**src/rtl/traffic_pkg.sv**
```systemverilog
// Shared lamp encodings, phase indices and scheduler state type.
package traffic_pkg;

    localparam int unsigned NUM_PH = 5;

    localparam logic [4:0] GREEN    = 5'b10011;
    localparam logic [4:0] YELLOW   = 5'b01000;
    localparam logic [4:0] RED      = 5'b00100;
    localparam logic [3:0] PED_GO   = 4'b0000;
    localparam logic [3:0] PED_STOP = 4'b1111;

    localparam logic [2:0] PH_P1   = 3'd0;
    localparam logic [2:0] PH_P2   = 3'd1;
    localparam logic [2:0] PH_P3   = 3'd2;
    localparam logic [2:0] PH_P4   = 3'd3;
    localparam logic [2:0] PH_PL   = 3'd4;
    localparam logic [2:0] PH_NONE = 3'd7;

    typedef enum logic [1:0] {
        ST_ALLRED = 2'd0,
        ST_GREEN  = 2'd1,
        ST_YELLOW = 2'd2,
        ST_WALK   = 2'd3
    } state_t;

endpackage

```
**src/rtl/rr_arbiter5.sv**
```systemverilog
// Five-way round-robin priority encoder; pointer register lives in the parent.
module rr_arbiter5
    import traffic_pkg::*;
(
    input  logic [NUM_PH-1:0] pending,
    input  logic [2:0]        ptr,
    output logic [2:0]        grant,
    output logic              valid
);

    logic [3:0] idx;

    // Scan downward in distance so the pending index nearest to ptr wins last.
    always_comb begin
        grant = PH_NONE;
        valid = 1'b0;
        idx   = '0;
        for (int k = int'(NUM_PH) - 1; k >= 0; k--) begin
            idx = {1'b0, ptr} + 4'(k);
            if (idx >= 4'(NUM_PH)) begin
                idx = idx - 4'(NUM_PH);
            end
            if (pending[idx[2:0]]) begin
                grant = idx[2:0];
                valid = 1'b1;
            end
        end
    end

endmodule

```
**src/rtl/intersection_phase_scheduler.sv**
```systemverilog
// Demand-driven round-robin phase scheduler for four roads plus a pedestrian crossing.
module intersection_phase_scheduler
    import traffic_pkg::*;
#(
    parameter int unsigned TIMER_W     = 8,
    parameter int unsigned CLEAR_TICKS = 2,
    parameter bit          RECALL      = 1'b0
) (
    input  logic               clk,
    input  logic               reset,
    input  logic               tick,
    input  logic [3:0]         veh_req,
    input  logic               ped_req,
    input  logic [TIMER_W-1:0] green_time,
    input  logic [TIMER_W-1:0] yellow_time,
    input  logic [TIMER_W-1:0] walk_time,
    output logic [4:0]         p1,
    output logic [4:0]         p2,
    output logic [4:0]         p3,
    output logic [4:0]         p4,
    output logic [3:0]         pl,
    output logic [2:0]         active_phase,
    output logic [4:0]         pending
);

    state_t             state;
    logic [TIMER_W-1:0] timer;
    logic [2:0]         ptr;

    logic [2:0] arb_grant;
    logic       arb_valid;
    logic       expire;
    logic       grant_edge;
    logic [4:0] req_raw;
    logic [4:0] serve_mask;
    logic [4:0] grant_mask;
    logic [4:0] pending_nxt;

    rr_arbiter5 u_arb (
        .pending (pending),
        .ptr     (ptr),
        .grant   (arb_grant),
        .valid   (arb_valid)
    );

    // A zero duration still occupies one tick.
    function automatic logic [TIMER_W-1:0] load_dur(input logic [TIMER_W-1:0] d);
        return (d == '0) ? TIMER_W'(1) : d;
    endfunction

    // Road lamp vector {p4,p3,p2,p1} with one road showing code, rest RED.
    function automatic logic [19:0] road_lamps(input logic [2:0] ph, input logic [4:0] code);
        logic [19:0] v;
        v = {4{RED}};
        case (ph)
            PH_P1:   v[4:0]   = code;
            PH_P2:   v[9:5]   = code;
            PH_P3:   v[14:10] = code;
            PH_P4:   v[19:15] = code;
            default: v = {4{RED}};
        endcase
        return v;
    endfunction

    // Interval expiry, grant qualification and request latch next value.
    always_comb begin
        expire     = tick && (timer == TIMER_W'(1));
        grant_edge = (state == ST_ALLRED) && arb_valid &&
                     ((timer == '0) || expire);
        req_raw    = RECALL ? 5'b11111 : {ped_req, veh_req};
        serve_mask = '0;
        if ((state == ST_GREEN) || (state == ST_WALK)) begin
            serve_mask = 5'(1) << active_phase;
        end
        grant_mask  = grant_edge ? (5'(1) << arb_grant) : 5'b00000;
        pending_nxt = (pending | (req_raw & ~serve_mask)) & ~grant_mask;
    end

    // Phase FSM with interval timer and registered lamp outputs.
    always_ff @(posedge clk or negedge reset) begin
        if (!reset) begin
            state        <= ST_ALLRED;
            timer        <= TIMER_W'(CLEAR_TICKS);
            ptr          <= '0;
            pending      <= '0;
            {p4, p3, p2, p1} <= {4{RED}};
            pl           <= PED_STOP;
            active_phase <= PH_NONE;
        end else begin
            pending <= pending_nxt;
            case (state)
                ST_ALLRED: begin
                    if (grant_edge) begin
                        active_phase <= arb_grant;
                        ptr          <= (arb_grant == PH_PL) ? 3'd0 : arb_grant + 3'd1;
                        if (arb_grant == PH_PL) begin
                            state <= ST_WALK;
                            timer <= load_dur(walk_time);
                            pl    <= PED_GO;
                        end else begin
                            state <= ST_GREEN;
                            timer <= load_dur(green_time);
                            {p4, p3, p2, p1} <= road_lamps(arb_grant, GREEN);
                        end
                    end else if (tick && (timer != '0)) begin
                        timer <= timer - TIMER_W'(1);
                    end
                end
                ST_GREEN: begin
                    if (expire) begin
                        state <= ST_YELLOW;
                        timer <= load_dur(yellow_time);
                        {p4, p3, p2, p1} <= road_lamps(active_phase, YELLOW);
                    end else if (tick) begin
                        timer <= timer - TIMER_W'(1);
                    end
                end
                ST_YELLOW: begin
                    if (expire) begin
                        state        <= ST_ALLRED;
                        timer        <= TIMER_W'(CLEAR_TICKS);
                        active_phase <= PH_NONE;
                        {p4, p3, p2, p1} <= {4{RED}};
                    end else if (tick) begin
                        timer <= timer - TIMER_W'(1);
                    end
                end
                ST_WALK: begin
                    if (expire) begin
                        state        <= ST_ALLRED;
                        timer        <= TIMER_W'(CLEAR_TICKS);
                        active_phase <= PH_NONE;
                        pl           <= PED_STOP;
                    end else if (tick) begin
                        timer <= timer - TIMER_W'(1);
                    end
                end
                default: begin
                    state <= ST_ALLRED;
                    timer <= TIMER_W'(CLEAR_TICKS);
                end
            endcase
        end
    end

endmodule

```
**config.mk**
```make
export PLATFORM = asap7
export DESIGN_NAME = intersection_phase_scheduler
export DESIGN_NICKNAME = d
export VERILOG_FILES = /design/src/rtl/traffic_pkg.sv /design/src/rtl/rr_arbiter5.sv /design/src/rtl/intersection_phase_scheduler.sv
export SDC_FILE = /design/constraint.sdc
export NUM_CORES = 1
export LEC_CHECK = 0
export ABC_AREA = 1
export BUFFER_PORTS_ARGS = -buffer_cell BUFx2_ASAP7_75t_R
export CAP_MARGIN = 5
export CORE_ASPECT_RATIO = 1.75
export CORE_MARGIN = 3
export CORE_UTILIZATION = 55
export CORNER = TC
export DETAILED_ROUTE_END_ITERATION = 6
export GPL_TIMING_DRIVEN = 0
export PLACE_DENSITY = 0.83
export SETUP_SLACK_MARGIN = 30.0
export SYNTH_ARGS = -nofsm -noshare
export SYNTH_HDL_FRONTEND = slang
export SYNTH_SLANG_ARGS = --single-unit
```
**constraint.sdc**
```tcl
# times in ps, capacitances in fF
create_clock -name clk -period 630 [get_ports clk]
set_input_delay 31.5 -clock clk [delete_from_list [all_inputs] [get_ports clk]]
set_output_delay 31.5 -clock clk [all_outputs]
set_load 1 [all_outputs]
```
=== Word-level counts from Yosys, hierarchy flattened ===
Index checks and enable logic that the tools add are counted.

* $add $sub $neg: 11
* $mul: 0
* Div/mod/pow operators: 0
* Magnitude comparators: 10
* Equality and inequality tests: 19
* Shifts and indexed selects: 2
* Muxes and demuxes: 75
* Bitwise operators: 5
* Reductions and logical operators: 23

{| class="wikitable"
|+ Operator list
! cell !! count
|-
| $mux W5 || 19
|-
| $mux W8 || 9
|-
| $pmux W5 S3 || 4
|-
| $mux W3 || 13
|-
| $logic_not A8 Y1 || 4
|-
| $mux W4 || 7
|-
| $pmux W8 S3 || 1
|-
| $lt A3 B4 Y1 const B || 5
|-
| $ge A4 B3 Y1 const B || 4
|-
| $bmux W1 S3 || 5
|-
| $sub A3 B3 Y3 const B || 5
|-
| $eq A3 B2 Y1 const B || 4
|-
| $and A5 B5 Y5 || 2
|-
| $mux W1 || 10
|-
| $ne A2 B2 Y1 const B || 5
|-
| $not A5 Y5 || 2
|-
| $shl A1 B3 Y5 const A || 2
|-
| $add A3 B2 Y4 const B || 2
|-
| $eq A8 B1 Y1 const B || 1
|-
| $mux W2 || 4
|-
| $pmux W4 S2 || 1
|-
| $reduce_bool A8 Y1 || 1
|-
| $sub A8 B1 Y8 const B || 1
|-
| $eq A3 B1 Y1 const B || 2
|-
| other kinds (23) || 32
|}

* Register bits after elaboration: 45
* Latch bits: 0
* RAM bits: 0
* Bits in read-only memories: 0
* Input bits: 32
* Output and inout port bits: 32
* Word-level logic and storage cells: 155
* Memories: 0

=== Logic depth before layout (Yosys ltp) ===
* Depth after elaboration: 15
* Mapped depth: 19

=== By module ===
From an unflattened synthesis, not the netlist that was laid out.

* Cell total of the unflattened synthesis: 469
* Area, all modules: 56.468 µm²

{| class="wikitable"
|+ By module, submodules not included
! module !! instances !! cells an instance !! area an instance (µm²) !! sequential area each (µm²)
|-
| intersection_phase_scheduler || 1 || 356 || 45.154 || 12.889
|-
| rr_arbiter5 || 1 || 113 || 11.314 || 0.000
|}

=== Least setup slack after synthesis ===
OpenSTA, ideal clock, no wires.

* Path kind: register to register
* Start point: reg ptr[2]
* End point: reg p4[3]
* Library setup time: 18.8 ps
* Data arrival time: 425.1 ps
* Data required time: 611.2 ps
* Path slack: 186.0 ps
* Cell stages (with the launch flop): 18
* Clock period less this slack: 444.0 ps
* Cells stage by stage: DFFASRHQNx1 BUFx12f INVx8 AOI21x1 BUFx6f AO21x2 INVx3 OAI21x1 NAND2x1 AOI21x1 NAND2x1 OAI21x1 AOI21x1 NAND3x2 OAI21x1 INVx3 OAI21x1 OA21x2

* Longest elaborated chain between the ends: 14
* Elaborated cells on any way between the ends: 45
* Those cells by class: 9 x add/sub; 5 x order compare; 3 x eq/ne; 25 x mux; 3 x reduce/logical

{| class="wikitable"
|+ RTL lines
! what !! RTL line !! RTL
|-
| from (decl) || intersection_phase_scheduler.sv:28 || <nowiki>logic [2:0] ptr;</nowiki>
|-
| from (signal assigned) || intersection_phase_scheduler.sv:95 || <nowiki>ptr <= (arb_grant == PH_PL) ? 3'd0 : arb_grant + 3'd1;</nowiki>
|-
| parallel branches: the longest is 13 deep, another holds $add A3 B3 Y4 || n/a ||
|-
| $reduce_and A5 Y1 (no line) * || n/a ||
|-
| to (signal assigned) || intersection_phase_scheduler.sv:86 || <nowiki>{p4, p3, p2, p1} <= {4{RED}};</nowiki>
|-
| to (signal assigned) || intersection_phase_scheduler.sv:103 || <nowiki>{p4, p3, p2, p1} <= road_lamps(arb_grant, GREEN);</nowiki>
|-
| to (signal assigned) || intersection_phase_scheduler.sv:113 || <nowiki>{p4, p3, p2, p1} <= road_lamps(active_phase, YELLOW);</nowiki>
|-
| to (decl) || intersection_phase_scheduler.sv:20 || <nowiki>output logic [4:0] p4,</nowiki>
|}

Every way passes the cells marked *. The select of a mux whose other input is x is not followed.
A chain may end at the register's enable or synchronous reset.

=== Worst setup path in the final report ===
Ends and elaborated chain as after synthesis.

==> run metrics <==
cell area after layout=61.2 sq um; # setup viols final=0; XOR/XNOR Fraction of Synth Area=2.50%; Rel. slew slack=44.5%; post-synthesis adder-cell area fraction=0%; Initial Util=57.2%; worst IR drop on VDD=0.00142 V; Cell variety after synth=41; Final Slew Violations=0; post-synthesis simple-gate area fraction=29.9%; CP max FO=10; Overall Global Routing Usage=6.31%; drt pass-1 iters=4; Post-DRT Antenna Nets=0; Most common cell on crit path=OAI21x1; setup_tns=0 ps; GRT overflow=0; FF-to-FF Start=ptr[2]; critical path's largest stage delay=70 ps; antenna cell count=0; Worst Reg2Reg Path Length in Cells=17; final net count=588; FMAX=2040 MHz; RSZ-0062 raised after global routing=false; HP Class=input port to register; PD cells=3670 nW/um^2; fillcell total=502; drt wl/cell=2.01 um; Hold Path End=timer[1]; fin crit period=491 ps; Synth Cell Area=51.4 sq um; Post-CTS Setup Bufs=0; Least-Margin Pin Slew=177 ps; share of cells above drive strength 1=30.0%; Reg2Reg Setup Slack=139 ps; Post-Syn Instances=451; DR vias=4185; Die X=13.3 um; Yosys warning total=1; placed cell count=639; CTS tree=done; IO buf count=63; Iteration-0 DRC Markers=36; Req. time, crit path=669 ps; I/O Pins=64; first-pass GRT wire length=2030 um; main combinational cell family by area after synthesis=simple AND/OR/NAND/NOR gates; syn avg cell area=0.114 sq um; Tot Pwr=225 uW; sequential area share after synthesis=25.1%; H-Tree Level Count=2; CTS Sinks=34; Chip Height=18.8 um; complex-gate fraction of the synthesized area=29.7%; CP Class=register to register; max-cap viol count=0; TritonCTS buffer count=5; Hold Startpoint=walk_time[1]; vias per std cell=6.45; WL final=1300 um; die area=250 sq um; Final Cycle Share=77.9%; CP Capture Type=register; Leak=60.0 nW; Max Clock Skew=3.51 ps; Hold Crit Depth=4; final core occ=68.1%; CP Launch Type=register; HPWL after DPL=1130 um; flops & latches, synth=34; Fin. Hold Viols=0; Clock Latency Late Sink=56 ps; clock slew at reported path FFs=22 ps; GP Congestion=0.597; # DRC=0; Worst path slowest cell=DFFASRHQNx1; Clock Path Buffers=2; area delta synth->final=19.2%; Root Driver=BUFx4; Area after DPL=60.1 sq um; critical path, cell by cell=BUFx12f, INVx8, AOI21x1, BUFx6f, AO21x2, INVx3, OAI21x1, NAND2x1, AOI21x1, NAND2x1, OAI21x1, AOI21x1, NAND3x2, OAI21x1, INVx3, OAI21x1, OA21x2; WP data arrival=530 ps; largest net degree at the start of global routing=35; vias in the first global route=4015; outcome=complete, no violations; core footprint=89.9 sq um; r2r endpoint=p4[3]; filler-free cell count of the finished design=649; Rows=46
[metrics by stage]
| step | worst slack (ps) | hold slack, ps |
|---|---|---|
| floorplan | 186 | 4.83 |
| global placement | 152 | 59.0 |
| detailed placement | 146 | 60.0 |
| CTS | 144 | 3.91 |
| global route | 123 | 9.80 |
| finish | 139 | 12.1 |
[power by group]
part           internal [mW]  switching, mW
sequential            0.0630        0.00773
clock                 0.0282         0.0229
combinational         0.0471         0.0555
[what timing repair did]
item,CTS,global route
resized for setup,0,0
hold endpoints to repair,1,2
hold buffers,1,1
setup endpoints to repair,0,0
[cell type report]
type,instances,area [sq um],share of cell area [%]
Sequential cell,34,12.9,21.0
Clock inverter,1,0.0729,0.119
Multi-Input combinational cell,305,31.9,52.0
Timing Repair Buffer,65,4.74,7.74
Tie cell,34,1.49,2.43
Clock buffer,7,0.919,1.50
Inverter,84,4.01,6.55
Tap cell,92,2.68,4.38
Buffer,27,2.58,4.21
[synth_stat cells]
master,count,area share [%]
INVx1,74,6.3
NAND2x1,43,7.3
NOR2x1,41,7.0
AOI21x1,40,9.1
OAI21x1,38,8.6
DFFASRHQNx1,34,25
AO21x1,33,5.6
AND3x1,22,3.7
BUFx2,19,2.7
AND2x2,16,2.7
OA21x2,14,2.8
OR3x1,9,1.5
XOR2x2,7,2.2
NAND2x2,6,1.7
INVx2,5,0.57
NOR3x1,5,1.6
AND5x1,4,0.91
OR4x1,4,0.79
AND2x4,3,0.85
BUFx3,3,0.51
INVx3,3,0.43
OAI22x1,3,0.85
AO22x1,2,0.51
AO22x2,2,0.57
BUFx12f,2,1.0
BUFx6f,2,0.57
NOR2x2,2,0.57
OA22x2,2,0.57
AND4x1,1,0.20
AO21x2,1,0.20
AO221x1,1,0.28
AOI211x1,1,0.34
BUFx4f,1,0.23
INVx6,1,0.23
INVx8,1,0.28
NAND3x2,1,0.57
OA211x2,1,0.23
OR2x2,1,0.17
OR5x1,1,0.23
TIEHIx1,1,0.085
XNOR2x2,1,0.31
[critical path, delay by kind of cell (launching register included)]
kind	cells	cell delay (ps)
buf+inv	5	104
compound gates	9	218
simple gates	3	75
flops	1	70
[sequential cells by signal, summed over array words and instances (netlist names)]
signal and count:
active_phase 3, p1 3, p2 3, p3 3, p4 3, pending 5, pl 1, ptr 3
state 2, timer 8
[worst max-delay path by stage]
stage / start / endpoint / depth (start not counted)
after floorplan: ptr[2] / p4[3] / 17
after global placement: ptr[2] / p4[3] / 17
after detailed placement: ptr[2] / p4[2] / 17
after CTS: ptr[2] / p4[3] / 17
after global routing: ptr[2] / p4[3] / 17
final: ptr[2] / p4[3] / 17
[cells in the final DEF (no fill, tap or decap), types with 14 or more instances in the layout]
cell / n
INVx1: 74
AND2x2: 16
NOR2x1: 41
OAI21x1: 38
AO21x1: 33
DFFASRHQNx1: 34
AND3x1: 22
OA21x2: 14
BUFx2: 84
AOI21x1: 40
NAND2x1: 43
TIEHIx1: 34
[cells by family after synthesis]
logic type / after synthesis
compound gates: 138
xor+xnor: 8
buf+inv: 111
flops: 34
other cells: 1
simple gates: 159
[metal layers]
layer,GRT usage [%],routed length (um),up-vias
M5,1.95,58,0
M6,0,0,0
M3,15.8,752,302
M7,0,0,-
M4,2.98,162,58
M2,9.51,329,2197
M1,-,-,1628
(Power assumes the default switching activity.)
